===== src/rtl/conv_stream_host_pkg.sv =====
// Shared constants and state encoding for the convolution engine stream host.
package conv_stream_host_pkg;

   localparam int WEIGHT_WIDTH   = 2;
   localparam int WEIGHT_HEIGHT  = 2;
   localparam int IMG_WIDTH      = 4;
   localparam int IMG_HEIGHT     = 4;
   localparam int PADDING        = 0;
   localparam int STRIDE         = 2;
   localparam int BITWIDTH       = 3;
   localparam int RESULT_WIDTH   = (IMG_WIDTH - WEIGHT_WIDTH + 2 * PADDING) / STRIDE + 1;
   localparam int RESULT_HEIGHT  = (IMG_HEIGHT - WEIGHT_HEIGHT + 2 * PADDING) / STRIDE + 1;
   localparam int EXPAND         = 2;
   localparam int TIMEOUT_CYCLES = 1024;

   localparam int N_IMG = IMG_WIDTH * IMG_HEIGHT;
   localparam int N_WEI = WEIGHT_WIDTH * WEIGHT_HEIGHT;
   localparam int N_IN  = N_IMG + N_WEI + 1;
   localparam int N_OUT = RESULT_WIDTH * RESULT_HEIGHT;
   localparam int RW    = EXPAND * BITWIDTH;

   localparam int IMG_BITS = N_IMG * BITWIDTH;
   localparam int WEI_BITS = N_WEI * BITWIDTH;
   localparam int RES_BITS = N_OUT * RW;

   localparam int IN_CNT_W  = (N_IN > 1) ? $clog2(N_IN) : 1;
   localparam int OUT_CNT_W = (N_OUT > 1) ? $clog2(N_OUT) : 1;
   localparam int TMO_W     = (TIMEOUT_CYCLES > 1) ? $clog2(TIMEOUT_CYCLES) : 1;

   localparam logic [IN_CNT_W-1:0]  IN_LAST  = IN_CNT_W'(N_IN - 1);
   localparam logic [OUT_CNT_W-1:0] OUT_LAST = OUT_CNT_W'(N_OUT - 1);
   localparam logic [TMO_W-1:0]     TMO_LAST = TMO_W'(TIMEOUT_CYCLES - 1);

   // One-hot controller states.
   typedef enum logic [4:0] {
      LOAD     = 5'b00001,
      START    = 5'b00010,
      WAIT_ACK = 5'b00100,
      WAIT_FIN = 5'b01000,
      DRAIN    = 5'b10000
   } state_t;

endpackage


===== src/rtl/conv_stream_host_if.sv =====
// Stream and engine bus bundle for the convolution stream host.
// Handshake: a word moves on a rising clk_en edge where valid and ready are
// both high; the sender keeps valid and data stable until that edge, and
// ready may change freely.
interface conv_stream_host_if;
   import conv_stream_host_pkg::*;

   logic                s_valid;
   logic                s_ready;
   logic [BITWIDTH-1:0] s_data;
   logic                m_valid;
   logic                m_ready;
   logic [RW-1:0]       m_data;
   logic                m_last;
   logic                conv_en;
   logic [IMG_BITS-1:0] img;
   logic [WEI_BITS-1:0] weight;
   logic [BITWIDTH-1:0] bias;
   logic [RES_BITS-1:0] result;
   logic                conv_fin;

   modport master (
      input  s_valid, s_data, m_ready, result, conv_fin,
      output s_ready, m_valid, m_data, m_last, conv_en, img, weight, bias
   );

   modport slave (
      output s_valid, s_data, m_ready, result, conv_fin,
      input  s_ready, m_valid, m_data, m_last, conv_en, img, weight, bias
   );
endinterface


===== src/rtl/conv_stream_host_serializer.sv =====
// Captures the engine result into a shadow register and streams it out
// one RW-bit word at a time, least significant word first.
module conv_result_serializer
   import conv_stream_host_pkg::*;
(
   input  logic                clk_en,
   input  logic                rst_n,
   input  logic                cap,
   input  logic [RES_BITS-1:0] result,
   output logic                m_valid,
   input  logic                m_ready,
   output logic [RW-1:0]       m_data,
   output logic                m_last,
   output logic                done
);

   logic [RES_BITS-1:0]  shadow_q;
   logic [OUT_CNT_W-1:0] out_cnt;
   logic                 valid_q;
   int                   out_idx;

   assign out_idx = int'(out_cnt);
   assign m_valid = valid_q;
   assign m_last  = valid_q && (out_cnt == OUT_LAST);
   assign done    = valid_q && m_ready && (out_cnt == OUT_LAST);

   // Shadow capture and output word counter; advance only on a handshake.
   always_ff @(posedge clk_en) begin
      if (!rst_n) begin
         shadow_q <= '0;
         out_cnt  <= '0;
         valid_q  <= 1'b0;
      end else if (cap) begin
         shadow_q <= result;
         out_cnt  <= '0;
         valid_q  <= 1'b1;
      end else if (valid_q && m_ready) begin
         if (out_cnt == OUT_LAST) begin
            out_cnt <= '0;
            valid_q <= 1'b0;
         end else begin
            out_cnt <= out_cnt + 1'b1;
         end
      end
   end

   // Current word select; zero while nothing is being presented.
   always_comb begin
      m_data = '0;
      if (valid_q) begin
         m_data = shadow_q[out_idx*RW +: RW];
      end
   end

endmodule


===== src/rtl/conv_stream_host.sv =====
// Initiator-side host for the convolution engine: loads a word stream into
// the flat img/weight/bias buses, runs the start/finish handshake and then
// streams the captured result back out.
module conv_stream_host
   import conv_stream_host_pkg::*;
(
   input  logic               clk_en,
   input  logic               rst_n,
   conv_stream_host_if.master bus,
   output logic               busy,
   output logic               err_timeout,
   output state_t             state_dbg
);

   state_t              state_q;
   state_t              state_d;
   logic [IN_CNT_W-1:0] in_cnt;
   logic [TMO_W-1:0]    tmo_cnt;
   logic                conv_en_q;
   logic                err_q;
   logic [IMG_BITS-1:0] img_q;
   logic [WEI_BITS-1:0] weight_q;
   logic [BITWIDTH-1:0] bias_q;
   logic                accept;
   logic                cap;
   logic                tmo_hit;
   logic                ser_done;
   int                  in_idx;

   assign in_idx      = int'(in_cnt);
   assign bus.s_ready = (state_q == LOAD);
   assign bus.conv_en = conv_en_q;
   assign bus.img     = img_q;
   assign bus.weight  = weight_q;
   assign bus.bias    = bias_q;
   assign busy        = (state_q != LOAD);
   assign err_timeout = err_q;
   assign state_dbg   = state_q;

   // State register.
   always_ff @(posedge clk_en) begin
      if (!rst_n) state_q <= LOAD;
      else        state_q <= state_d;
   end

   // Next state plus single-cycle strobes for the datapath. A high conv_fin
   // in WAIT_ACK is the idle level, so completion is only looked for after
   // the engine has pulled it low.
   always_comb begin
      state_d = state_q;
      accept  = 1'b0;
      cap     = 1'b0;
      tmo_hit = 1'b0;
      case (state_q)
         LOAD: begin
            accept = bus.s_valid;
            if (bus.s_valid && (in_cnt == IN_LAST)) state_d = START;
         end
         START: state_d = WAIT_ACK;
         WAIT_ACK: begin
            if (!bus.conv_fin) begin
               state_d = WAIT_FIN;
            end else if (tmo_cnt == TMO_LAST) begin
               tmo_hit = 1'b1;
               state_d = LOAD;
            end
         end
         WAIT_FIN: begin
            if (bus.conv_fin) begin
               cap     = 1'b1;
               state_d = DRAIN;
            end else if (tmo_cnt == TMO_LAST) begin
               tmo_hit = 1'b1;
               state_d = LOAD;
            end
         end
         DRAIN: if (ser_done) state_d = LOAD;
         default: state_d = LOAD;
      endcase
   end

   // Load path, start request, timeout counter and sticky error flag.
   always_ff @(posedge clk_en) begin
      if (!rst_n) begin
         in_cnt    <= '0;
         tmo_cnt   <= '0;
         conv_en_q <= 1'b0;
         err_q     <= 1'b0;
         img_q     <= '0;
         weight_q  <= '0;
         bias_q    <= '0;
      end else begin
         if (accept) begin
            if (in_idx < N_IMG)              img_q[in_idx*BITWIDTH +: BITWIDTH] <= bus.s_data;
            else if (in_idx < N_IMG + N_WEI) weight_q[(in_idx-N_IMG)*BITWIDTH +: BITWIDTH] <= bus.s_data;
            else                             bias_q <= bus.s_data;
            in_cnt <= (in_cnt == IN_LAST) ? '0 : in_cnt + 1'b1;
         end
         if (state_q == START) begin
            conv_en_q <= 1'b1;
         end else if (((state_q == WAIT_ACK) && !bus.conv_fin) || tmo_hit) begin
            conv_en_q <= 1'b0;
         end
         if (state_d != state_q) begin
            tmo_cnt <= '0;
         end else if ((state_q == WAIT_ACK) || (state_q == WAIT_FIN)) begin
            tmo_cnt <= tmo_cnt + 1'b1;
         end
         if (tmo_hit) err_q <= 1'b1;
      end
   end

   conv_result_serializer u_ser (
      .clk_en  (clk_en),
      .rst_n   (rst_n),
      .cap     (cap),
      .result  (bus.result),
      .m_valid (bus.m_valid),
      .m_ready (bus.m_ready),
      .m_data  (bus.m_data),
      .m_last  (bus.m_last),
      .done    (ser_done)
   );

endmodule


===== src/flat_wrapper.sv =====
// flat-port wrapper written by rule: the top's interface ports become plain ports
module conv_stream_host_flat import conv_stream_host_pkg::*;
  (clk_en, rst_n, busy, err_timeout, state_dbg, bus_s_valid, bus_s_data, bus_m_ready, bus_result, bus_conv_fin, bus_s_ready, bus_m_valid, bus_m_data, bus_m_last, bus_conv_en, bus_img, bus_weight, bus_bias);
  conv_stream_host_if bus_i ();
  input  logic clk_en;
  input  logic rst_n;
  output logic busy;
  output logic err_timeout;
  output state_t state_dbg;
  input wire logic [$bits(bus_i.s_valid)-1:0] bus_s_valid;
  input wire logic [$bits(bus_i.s_data)-1:0] bus_s_data;
  input wire logic [$bits(bus_i.m_ready)-1:0] bus_m_ready;
  input wire logic [$bits(bus_i.result)-1:0] bus_result;
  input wire logic [$bits(bus_i.conv_fin)-1:0] bus_conv_fin;
  output wire logic [$bits(bus_i.s_ready)-1:0] bus_s_ready;
  output wire logic [$bits(bus_i.m_valid)-1:0] bus_m_valid;
  output wire logic [$bits(bus_i.m_data)-1:0] bus_m_data;
  output wire logic [$bits(bus_i.m_last)-1:0] bus_m_last;
  output wire logic [$bits(bus_i.conv_en)-1:0] bus_conv_en;
  output wire logic [$bits(bus_i.img)-1:0] bus_img;
  output wire logic [$bits(bus_i.weight)-1:0] bus_weight;
  output wire logic [$bits(bus_i.bias)-1:0] bus_bias;
  assign bus_i.s_valid = bus_s_valid;
  assign bus_i.s_data = bus_s_data;
  assign bus_i.m_ready = bus_m_ready;
  assign bus_i.result = bus_result;
  assign bus_i.conv_fin = bus_conv_fin;
  assign bus_s_ready = bus_i.s_ready;
  assign bus_m_valid = bus_i.m_valid;
  assign bus_m_data = bus_i.m_data;
  assign bus_m_last = bus_i.m_last;
  assign bus_conv_en = bus_i.conv_en;
  assign bus_img = bus_i.img;
  assign bus_weight = bus_i.weight;
  assign bus_bias = bus_i.bias;
  conv_stream_host u_core (.clk_en(clk_en), .rst_n(rst_n), .bus(bus_i), .busy(busy), .err_timeout(err_timeout), .state_dbg(state_dbg));
endmodule

===== config.mk =====
export PLATFORM = ihp-sg13g2
export DESIGN_NAME = conv_stream_host_flat
export DESIGN_NICKNAME = d
export VERILOG_FILES = /design/src/rtl/conv_stream_host_pkg.sv /design/src/rtl/conv_stream_host_if.sv /design/src/rtl/conv_stream_host_serializer.sv /design/src/rtl/conv_stream_host.sv /design/src/flat_wrapper.sv
export SDC_FILE = /design/constraint.sdc
export NUM_CORES = 1
export LEC_CHECK = 0
export ABC_CLOCK_PERIOD_IN_PS = 2600
export BUFFER_PORTS_ARGS = -buffer_cell sg13g2_buf_4
export CORE_MARGIN = 20
export CORE_UTILIZATION = 30
export DETAILED_ROUTE_END_ITERATION = 10
export GPL_ROUTABILITY_DRIVEN = 0
export PLACE_DENSITY_LB_ADDON = 0.25
export SYNTH_ARGS = -nofsm -noshare
export SYNTH_HDL_FRONTEND = slang
export SYNTH_SLANG_ARGS = --single-unit

===== constraint.sdc =====
create_clock -name clk_en -period 2.6 [get_ports clk_en]
set_input_delay 0.52 -clock clk_en [delete_from_list [all_inputs] [get_ports clk_en]]
set_output_delay 0.52 -clock clk_en [all_outputs]
set_load 0.05 [all_outputs]

==> results of run 1 <==
[per-stage QoR]
step	utilization [%]	instance area [um2]	cells	hold WS [ns]	total power, uW
after global routing	39.9	13500	819	0.304	4010
after detailed placement	37.7	12800	802	0.276	2510
after floorplan	-	11300	691	0.262	2450
final	39.9	13500	819	0.288	3890
after global placement	37.7	12800	802	0.274	2510
after CTS	39.9	13500	819	0.285	3930
[area by class of cell]
cell class	count	area, um2
Clock buffer	17	749
Multi-Input combinational cell	413	4480
Sequential cell	112	5490
Timing Repair Buffer	155	1930
Tie cell	112	813
Inverter	10	54.4
Fill cell	2157	20400
[flip-flops by register name, summed over array words and instances (netlist names)]
signal and cells:
u_core.bus.bias 3, u_core.state_dbg 5, u_core.bus.conv_en 1, u_core.bus.weight 12, u_core.u_ser.out_cnt 2, u_core.in_cnt 5
u_core.bus.img 48, u_core.err_timeout 1, u_core.u_ser.m_valid 1, u_core.tmo_cnt 10, u_core.u_ser.shadow_q 24
[worst max-delay path, cell delays in order (launching register included)]
cell      delay, ns
dfrbpq_1       0.31
buf_1          0.26
mux4_1         0.28
and2_1         0.08
buf_4          0.10
[power by group through the flow]
stage	logic, uW	registers [uW]	clock network (uW)
final	144	2340	1410
after global routing	161	2340	1510
after CTS	144	2340	1440
after detailed placement	144	2360	0
after global placement	144	2360	0
after floorplan	79.7	2370	0
[path summary, 6_finish.rpt]
kind	start	end	slack, ns	cells past startpoint
setup / recovery	u_core.u_ser.out_cnt[0]	bus_m_data[4]	0.74	4
hold reg to reg	u_core.tmo_cnt[9]	u_core.tmo_cnt[9]	0.29	2
setup reg to reg	u_core.state_dbg[4]	u_core.bus.img[38]	0.95	7
hold / removal	u_core.tmo_cnt[9]	u_core.tmo_cnt[9]	0.29	2
[per-layer routing]
| metal | routed length, um | vias up | GRT usage [%] | share of wire (%) |
|---|---|---|---|---|
| Metal4 | 83 | 0 | 0 | 0.39 |
| Metal5 | 0 | - | 0 | 0 |
| Metal3 | 10300 | 17 | 9.87 | 48 |
| Metal1 | - | 2435 | - | - |
| Metal2 | 11100 | 1927 | 12.9 | 52 |
[layout by cell type, fill, tap and decap left out, types with 4 or more instances in the layout]
cell type	synthesis	routed
xnor2_1	5	5
and3_1	4	4
buf_1	26	44
mux2_1	48	48
nor3_1	8	8
xor2_1	10	10
nand2b_1	24	24
and2_1	62	62
buf_4	5	111
nand3_1	31	31
buf_16	0	16
tiehi	1	112
inv_1	10	10
nand2_1	47	47
nor3_2	8	8
nor2b_1	11	11
o21ai_1	24	24
mux4_1	6	6
or2_1	5	5
a21oi_1	49	49
nor2_1	36	36
nand4_1	9	9
dfrbpq_1	112	112
[logic make-up (layout without fill, tap and decap cells)]
family                 count (synthesis)  count (layout)  synth area share, %
AO/OA/AOI/OAI                         77              77                 6.75
XOR/XNOR                              15              15                 2.07
buffers and inverters                 54             182                 5.09
flip-flops                           112             112                 52.2
multiplexers                          54              54                 10.5
other                                  1             112               0.0691
AND/OR/NAND/NOR                      267             267                 23.3
==> results.ini, run 1 <==
[sta]
setup_ws_ns = 0.744
fin_crit_sh_pct = 71.4
drv_slew = 0
min_period_ns = 1.86
grt_setup_unrepaired = no
slew_headroom_pct = 85.4
clock_skew_ns = 0.00936
fmax_mhz = 539
drv_fanout = 1
hold_viol_final = 0
tightest_slew_ns = 0.366
setup_viol_count_final = 0
final.setup.tns_ns = 0

[detailed_routing]
finalWirelength_mm = 21.5
drtPass1Iterations = 4
vias = 4379
drt_iter0_drc = 115
vias_per_cell = 5.35
ant_nets = 0
avgRoutedWirePerCell_um = 26.2
route.detailed.drc = 0

[clocking]
cts_htree_levels = 4
cts_tree = done
clock-sinks = 112
cts_resized = 0
postCtsSetupBuffers = 0
cts-root-buf = buf_8
postCtsHoldBufs = 0
cts.path.max_buffers = 2
cts_inserted_buffers = 17
cts.clk_slew.worst_paths_ns = 0.03
clk_latency_ns = 0.30

[synthesis]
synth_cells = 580
synth_top_area_share_pct = 52.2
ys_seq_area_share_pct = 52.2
synth_area_leaders = dfrbpq_1 (52%), mux2_1 (8.3%), and2_1 (5.4%)
syn_avg_cell_area_um2 = 18.1
synth.distinct_cells = 34
synth_commonest_cells = dfrbpq_1 (112), and2_1 (62), a21oi_1 (49)
yosys_warnings = 1
syn_area_um2 = 10500
synth_flop_cell = dfrbpq_1
synth_top_area_cell = dfrbpq_1
synth-seq-cells = 112
yosysMostFrequentCell = dfrbpq_1

[grt]
grt_overflow_total = 0
grt_pass1_vias = 4785
grt_pass1_wl_mm = 32.6
track_usage_pct = 5.62
antenna_found_initial = 0
grt_max_degree = 17

[floorplan]
rows = 48
start_util_pct = 31.0
die-height_um = 227
tap_cells = 0
core_um2 = 33900
io_pins = 112
die_area_um2 = 51600
die_w_um = 227

[cells_and_area]
antenna_cells = 0
final_layout_size_suffix_gt1_share_pct = 17.6
syn_to_final_growth_pct = 28.6
fin_nets = 853

[worst_setup_path]
endpoint_kind = output pin
arrival_ns = 1.34
worstPathRequired_ns = 2.08
start_kind = register
critical_path.max_fanout = 7
crit_type = reg -> out

[placement]
io_buffers = 111
dp_hpwl_mm = 17.2
dp_slack_ns = 0.697

[power]
power.density_nw_per_um2 = 288
combPwrFrac_pct = 3.7
leakage_uw = 1.34
peakVddDrop_uv = 4000
intPower_uw = 3310
clock_power_share_pct = 36.2
swShare_pct = 15.0
p_sw_uw = 585
p_seq_share_pct = 60.1

[worst_hold_path]
holdCritPathClass = reg -> reg

[job]
maxCapViolCount = 0

[outcome]
status = complete, but fails checks
violations = fanout limit

No activity file was read; power rests on OpenSTA's default activity.
==> inputs of run 2 (changes only) <==
ABC_CLOCK_PERIOD_IN_PS = 1900   (was 2600)
clock period = 1.9 ns   (was 2.6 ns; I/O delays follow)
==> run 2 against run 1 <==
  * The run still ends with fanout limit unresolved
  * Power rose by 37%
  * Non-clock buffer count rose by 9
  * Register-to-register slack got worse by 0.55 ns
  * Die area did not move
  * Via count rose by 2.3%
  * Sequential power rose by 37%
  * Clock skew fell by 0.0069 ns
  * Largest cell class unchanged
==> results.ini, run 2 (same netlist as run 1, synthesis figures left out) <==
[outcome]
status = complete, but fails checks  ; unchanged
violations = fanout limit  ; unchanged

[sta]
final.setup.tns_ns = 0  ; unchanged
min_period_ns = 1.72
drv_fanout = 1  ; unchanged
clock_skew_ns = 0.00249  ; was 0.00936 ns
grt_setup_unrepaired = no  ; unchanged
holdWs_ns = 0.243  ; was 0.288 ns
fmax_mhz = 580
drv_slew = 0  ; unchanged
tightest_slew_ns = 0.404  ; was 0.366 ns
fin_crit_sh_pct = 90.7
setup_viol_count_final = 0  ; unchanged
slew_headroom_pct = 83.9  ; was 85.4%
hold_viol_final = 0  ; unchanged

[clocking]
cts_htree_levels = 4  ; unchanged
cts_tree = done  ; unchanged
cts.clk_slew.worst_paths_ns = 0.03  ; about the same
cts-root-buf = buf_8  ; unchanged
postCtsSetupBuffers = 0  ; unchanged
postCtsHoldBufs = 0  ; unchanged
cts_inserted_buffers = 17  ; unchanged
clock-sinks = 112  ; unchanged
cts_resized = 0  ; unchanged
clk_latency_ns = 0.30  ; about the same
cts.path.max_buffers = 2  ; unchanged

[grt]
grt_overflow_total = 0  ; unchanged
use_metal2_pct = 13.4  ; was 12.9%
grt_max_degree = 17  ; unchanged
use_metal3_pct = 9.95  ; was 9.87%
grt_util_metal4_pct = 0  ; unchanged
grt_pass1_vias = 4755  ; was 4,785
grt_pass1_wl_mm = 33.2  ; was 32.6 mm
antenna_found_initial = 0  ; unchanged
grt.busiest_layer = Metal2  ; unchanged
track_usage_pct = 5.75  ; was 5.62%

[worst_setup_path]
reg2reg_to = u_core.bus.img[21]  ; was u_core.bus.img[38]
worst_path_max_delay_cell = mux4_1  ; was dfrbpq_1
critPathBufInv = 2  ; unchanged
crit_chain = buf_1 > mux4_1 > and2_1 > buf_4  ; unchanged
endpoint_kind = output pin  ; unchanged
worstPathRequired_ns = 1.52  ; was 2.08 ns
reg2reg_depth = 6  ; was 7
crit_family = buffers and inverters  ; unchanged
start_kind = register  ; unchanged
critical_path.max_fanout = 6  ; was 7
max_stage_delay_ns = 0.31  ; about the same
r2r_setup_slack_ns = 0.40  ; was 0.95 ns
r2r-start = u_core.in_cnt[1]  ; was u_core.state_dbg[4]
arrival_ns = 1.34  ; about the same
crit_type = reg -> out  ; unchanged

[cells_and_area]
syn_to_final_growth_pct = 29.3  ; was 28.6%
fin_nets = 862  ; was 853
design_area_um2 = 13600  ; was 13,500 um2
layout_common_cells = dfrbpq_1 (112), tiehi (112), buf_4 (111)  ; unchanged
largest_register_ff_count = 48  ; unchanged
postLayoutCoreUtil_pct = 40.1  ; was 39.9%
fillCellCount = 2109  ; was 2,157
antenna_cells = 0  ; unchanged
final_layout_size_suffix_gt1_share_pct = 17.8  ; was 17.6%
fin_cells = 828  ; was 819

[detailed_routing]
ant_nets = 0  ; unchanged
finalWirelength_mm = 21.8  ; was 21.5 mm
vias_per_cell = 5.41  ; was 5.35
avgRoutedWirePerCell_um = 26.3  ; was 26.2 um
vias = 4478  ; was 4,379
route.detailed.drc = 0  ; unchanged
drt_iter0_drc = 153  ; was 115
drtPass1Iterations = 4  ; unchanged

[floorplan]
tap_cells = 0  ; unchanged
die-height_um = 227  ; unchanged
die_w_um = 227  ; unchanged
die_area_um2 = 51600  ; unchanged
io_pins = 112  ; unchanged
rows = 48  ; unchanged
core_um2 = 33900  ; unchanged
start_util_pct = 31.0  ; unchanged

[worst_hold_path]
hold_end = u_core.state_dbg[3]  ; was u_core.tmo_cnt[9]
worstHoldStart = bus_conv_fin  ; was u_core.tmo_cnt[9]
holdCritPathClass = in -> reg  ; was reg -> reg
whs_path_depth = 2  ; unchanged

[placement]
io_buffers = 111  ; unchanged
dp_hpwl_mm = 17.3  ; was 17.2 mm
placed_cell_area_um2 = 12800  ; about the same
dp_cells = 811  ; was 802

[job]
maxCapViolCount = 0  ; unchanged

[power]
leakage_uw = 1.34  ; about the same
power.density_nw_per_um2 = 393  ; was 288 nW/um2
peakVddDrop_uv = 14100  ; was 4000 uV

## run 2: worst max path at each step
stage / startpoint / to / cells after the start
3_5_place_dp: bus_s_valid / u_core.bus.img[38] / 6
2_1_floorplan: u_core.state_dbg[3] / bus_s_ready / 5
3_3_place_gp: bus_s_valid / u_core.bus.img[38] / 6
6_report: u_core.u_ser.out_cnt[0] / bus_m_data[4] / 4
5_1_grt: u_core.u_ser.out_cnt[0] / bus_m_data[4] / 4
4_1_cts: u_core.u_ser.out_cnt[0] / bus_m_data[1] / 4
## run 2: worst reg2reg max path, stage delays in order (launching register included)
cell	delay, ns
dfrbpq_1	0.23
buf_2	0.15
nor3_1	0.26
xor2_1	0.20
nor3_1	0.28
mux2_1	0.17
and2_1	0.08
## run 2: area by class of cell
cell class                 instances  area [um2]  share of cell area [%]
clock buffer                      17         749                    5.52
sequential                       112        5490                    40.4
tie                              112         813                    5.98
inverter                          10        54.4                   0.401
timing repair buffer             164        2000                    14.7
multi-input combinational        413        4480                    33.0
## run 2: per-layer routing
layer   wire length (um)  up-vias
Metal1                 -     2454
Metal2             11300     2000
Metal3             10400       24
Metal4               134        0
Metal5                 0        -
## run 2: through the flow
step	total power (uW)	setup slack [ns]
final	5340	0.176
after global placement	3430	0.273
after CTS	5390	0.132
after floorplan	3350	0.287
after global routing	5500	0.0738
after detailed placement	3430	0.253
## run 2: power breakdown
part / total [uW] / switching, uW / internal [uW]
combinational: 199 / 132 / 66.0
clock: 1940 / 678 / 1260
sequential: 3200 / 5.97 / 3200
total: 5340 / 816 / 4530
==> inputs of run 3 (changes only) <==
ABC_AREA = 1   (was not set)
==> run 3 against run 2 <==
  * The run still ends with fanout limit unresolved
  * Wire length grew 4.6%
  * Synthesized cell count grew 22%
  * Final cell count grew 16%
  * Non-clock buffer count shrank 9
  * Critical endpoint is now bus_m_data[5]
==> results.ini, run 3 <==
[sta]
grt_setup_unrepaired = no  ; unchanged
clock_skew_ns = 0.00433  ; was 0.00249 ns
setup_ws_ns = 0.238  ; was 0.176 ns
drv_slew = 0  ; unchanged
setup_viol_count_final = 0  ; unchanged
final.setup.tns_ns = 0  ; unchanged
tightest_slew_ns = 0.328  ; was 0.404 ns
holdWs_ns = 0.246  ; was 0.243 ns
fmax_mhz = 602  ; was 580 MHz
drv_fanout = 1  ; unchanged
slew_headroom_pct = 86.9  ; was 83.9%
min_period_ns = 1.66  ; was 1.72 ns
fin_crit_sh_pct = 87.5  ; was 90.7%
hold_viol_final = 0  ; unchanged

[floorplan]
core_um2 = 34000  ; was 33,900 um2
die-height_um = 228  ; was 227 um
die_w_um = 228  ; was 227 um
start_util_pct = 31.1  ; was 31.0%
io_pins = 112  ; unchanged
tap_cells = 0  ; unchanged
rows = 48  ; unchanged
die_area_um2 = 51900  ; was 51,600 um2

[worst_setup_path]
critical_path.max_fanout = 8  ; was 6
cp.depth = 7  ; was 4
r2r_setup_slack_ns = 0.29  ; was 0.40 ns
endpoint_kind = output pin  ; unchanged
crit_end = bus_m_data[5]  ; was bus_m_data[4]
crit_chain = buf_2 > buf_1 > o21ai_1 > a21oi_1 > a221oi_1 > nor2_1 > buf_4  ; was buf_1 > mux4_1 > and2_1 > buf_4
max_stage_delay_ns = 0.26  ; was 0.31 ns
worst_path_max_delay_cell = dfrbpq_1  ; was mux4_1
crit_family = buffers and inverters  ; unchanged
reg2reg_depth = 9  ; was 6
reg2reg_to = u_core.bus.img[5]  ; was u_core.bus.img[21]
start_kind = register  ; unchanged
worstPathRequired_ns = 1.52  ; about the same
arrival_ns = 1.28  ; was 1.34 ns
r2r-start = u_core.state_dbg[4]  ; was u_core.in_cnt[1]
crit_type = reg -> out  ; unchanged
critPathBufInv = 3  ; was 2
crit_start = u_core.u_ser.out_cnt[0]  ; unchanged

[clocking]
postCtsHoldBufs = 0  ; unchanged
clk_latency_ns = 0.30  ; about the same
clock-sinks = 112  ; unchanged
postCtsSetupBuffers = 0  ; unchanged
cts.clk_slew.worst_paths_ns = 0.03  ; about the same
cts.path.max_buffers = 2  ; unchanged
cts_tree = done  ; unchanged
cts_htree_levels = 4  ; unchanged
cts_inserted_buffers = 17  ; unchanged
cts-root-buf = buf_8  ; unchanged
cts_resized = 0  ; unchanged

[placement]
dp_slack_ns = 0.292  ; was 0.253 ns
dp_hpwl_mm = 19.0  ; was 17.3 mm
dp_cells = 942  ; was 811
io_buffers = 111  ; unchanged

[detailed_routing]
metal4_length_um = 367  ; was 134 um
vias_per_cell = 5.34  ; was 5.41
ant_nets = 0  ; unchanged
drtPass1Iterations = 4  ; unchanged
wl_metal3_mm = 10.6  ; was 10.4 mm
drt-metal2-wl_mm = 11.8  ; was 11.3 mm
finalWirelength_mm = 22.8  ; was 21.8 mm
route.detailed.drc = 0  ; unchanged
drt_iter0_drc = 177  ; was 153
vias = 5119  ; was 4,478
avgRoutedWirePerCell_um = 23.7  ; was 26.3 um

[worst_hold_path]
holdCritPathClass = in -> reg  ; unchanged

[grt]
grt_max_degree = 17  ; unchanged
grt_pass1_vias = 5331  ; was 4,755
grt_overflow_total = 0  ; unchanged
grt_pass1_wl_mm = 34.6  ; was 33.2 mm
antenna_found_initial = 0  ; unchanged
track_usage_pct = 5.87  ; was 5.75%

[synthesis]
synth_flop_cell = dfrbpq_1  ; unchanged
synth-seq-cells = 112  ; unchanged
synth-simple-area-share_pct = 21.1  ; was 23.3%
yosys_warnings = 1  ; unchanged
yosysMostFrequentCell = dfrbpq_1  ; unchanged
synth_top_area_cell = dfrbpq_1  ; unchanged
syn_avg_cell_area_um2 = 15.0  ; was 18.1 um2
synth_commonest_cells = dfrbpq_1 (112), a21oi_1 (104), inv_1 (99)  ; was dfrbpq_1 (112), and2_1 (62), a21oi_1 (49)
synth-compound-area-share_pct = 16.3  ; was 6.75%
syn_area_um2 = 10600  ; was 10,500 um2
synth_comb_area_leader = simple AND/OR/NAND/NOR gates  ; unchanged
synth_area_leaders = dfrbpq_1 (52%), a21oi_1 (8.9%), o21ai_1 (6.4%)  ; was dfrbpq_1 (52%), mux2_1 (8.3%), and2_1 (5.4%)
synth_top_area_share_pct = 51.9  ; was 52.2%
synth-xor-area-share_pct = 1.10  ; was 2.07%
synth.distinct_cells = 30  ; was 34
synth_cells = 705  ; was 580
ys_seq_area_share_pct = 51.9  ; was 52.2%
muxShareOfSynthArea_pct = 0  ; was 10.5%

[outcome]
violations = fanout limit  ; unchanged
status = complete, but fails checks  ; unchanged

[power]
finalPower_uw = 5390  ; was 5340 uW
peakVddDrop_uv = 7600  ; was 14,100 uV
leakage_uw = 1.33  ; was 1.34 uW
power.density_nw_per_um2 = 394  ; was 393 nW/um2

[cells_and_area]
fillCellCount = 2185  ; was 2,109
fin_nets = 993  ; was 862
final_layout_size_suffix_gt1_share_pct = 18.6  ; was 17.8%
layout_common_cells = dfrbpq_1 (112), tiehi (112), buf_4 (111)  ; unchanged
largest_register_ff_count = 48  ; unchanged
syn_to_final_growth_pct = 29.3  ; about the same
antenna_cells = 0  ; unchanged
fin_cells = 959  ; was 828

[job]
maxCapViolCount = 0  ; unchanged

-- run 3: changes by cell type after synthesis, moves of 20 or more --
cell / previous run / this run
inv_1: 10 / 99
a21oi_1: 49 / 104
mux2_1: 48 / 0
nand2b_1: 24 / 4
nand2_1: 47 / 82
and2_1: 62 / 2
nor2_1: 36 / 70
o21ai_1: 24 / 75
-- run 3: worst min-delay path by stage --
stage	from	end	slack [ns]	cells past startpoint
floorplan	u_core.tmo_cnt[9]	u_core.tmo_cnt[9]	0.27	2
global placement	u_core.tmo_cnt[9]	u_core.tmo_cnt[9]	0.28	2
detailed placement	u_core.tmo_cnt[9]	u_core.tmo_cnt[9]	0.28	2
CTS	bus_result[12]	u_core.u_ser.shadow_q[12]	0.22	3
global route	bus_result[16]	u_core.u_ser.shadow_q[16]	0.22	3
finish	bus_result[12]	u_core.u_ser.shadow_q[12]	0.25	3
-- run 3: metal layers --
metal   track usage [%]  share of wire [%]
Metal5                0                  0
Metal4                0                1.6
Metal3             10.0                 47
Metal2             13.8                 52
-- run 3: power by group --
| group | internal [uW] | switching [uW] |
|---|---|---|
| clock | 1260 | 649 |
| combinational | 83.7 | 182 |
| sequential | 3210 | 7.40 |
| total | 4550 | 839 |
-- run 3: logic make-up after synthesis --
family	after synthesis
other	1
buffers and inverters	138
AOI/OAI and AO/OA	186
and+or+nand+nor	260
xor gates and xnor gates	8
DFF	112
-- run 3: worst register-to-register path, stage delays in order, from the launching register on --
cell and delay (ns):
dfrbpq_1 0.23, nor3_2 0.18, nand2_2 0.14, nor2b_2 0.17, nand2_1 0.12, buf_1 0.19
nor3_2 0.16, nand2_2 0.14, o21ai_1 0.11, a21oi_1 0.05
-- run 3: area by class of cell --
cell class                 count  area (um2)  share of cell area (%)
sequential                   112        5490                    40.1
multi-input combinational    454        4070                    29.7
timing repair buffer         155        1930                    14.1
tie                          112         813                    5.94
clock buffer                  17         749                    5.48
inverter                     109         626                    4.58
-- run 3: stage by stage --
| stage | cell area [um2] | util, % |
|---|---|---|
| 6_report | 13700 | 40.3 |
| 5_1_grt | 13700 | 40.3 |
| 4_1_cts | 13700 | 40.3 |
| 3_5_place_dp | 12900 | 38.1 |
| 3_3_place_gp | 12900 | 38.1 |
| 2_1_floorplan | 11400 | - |
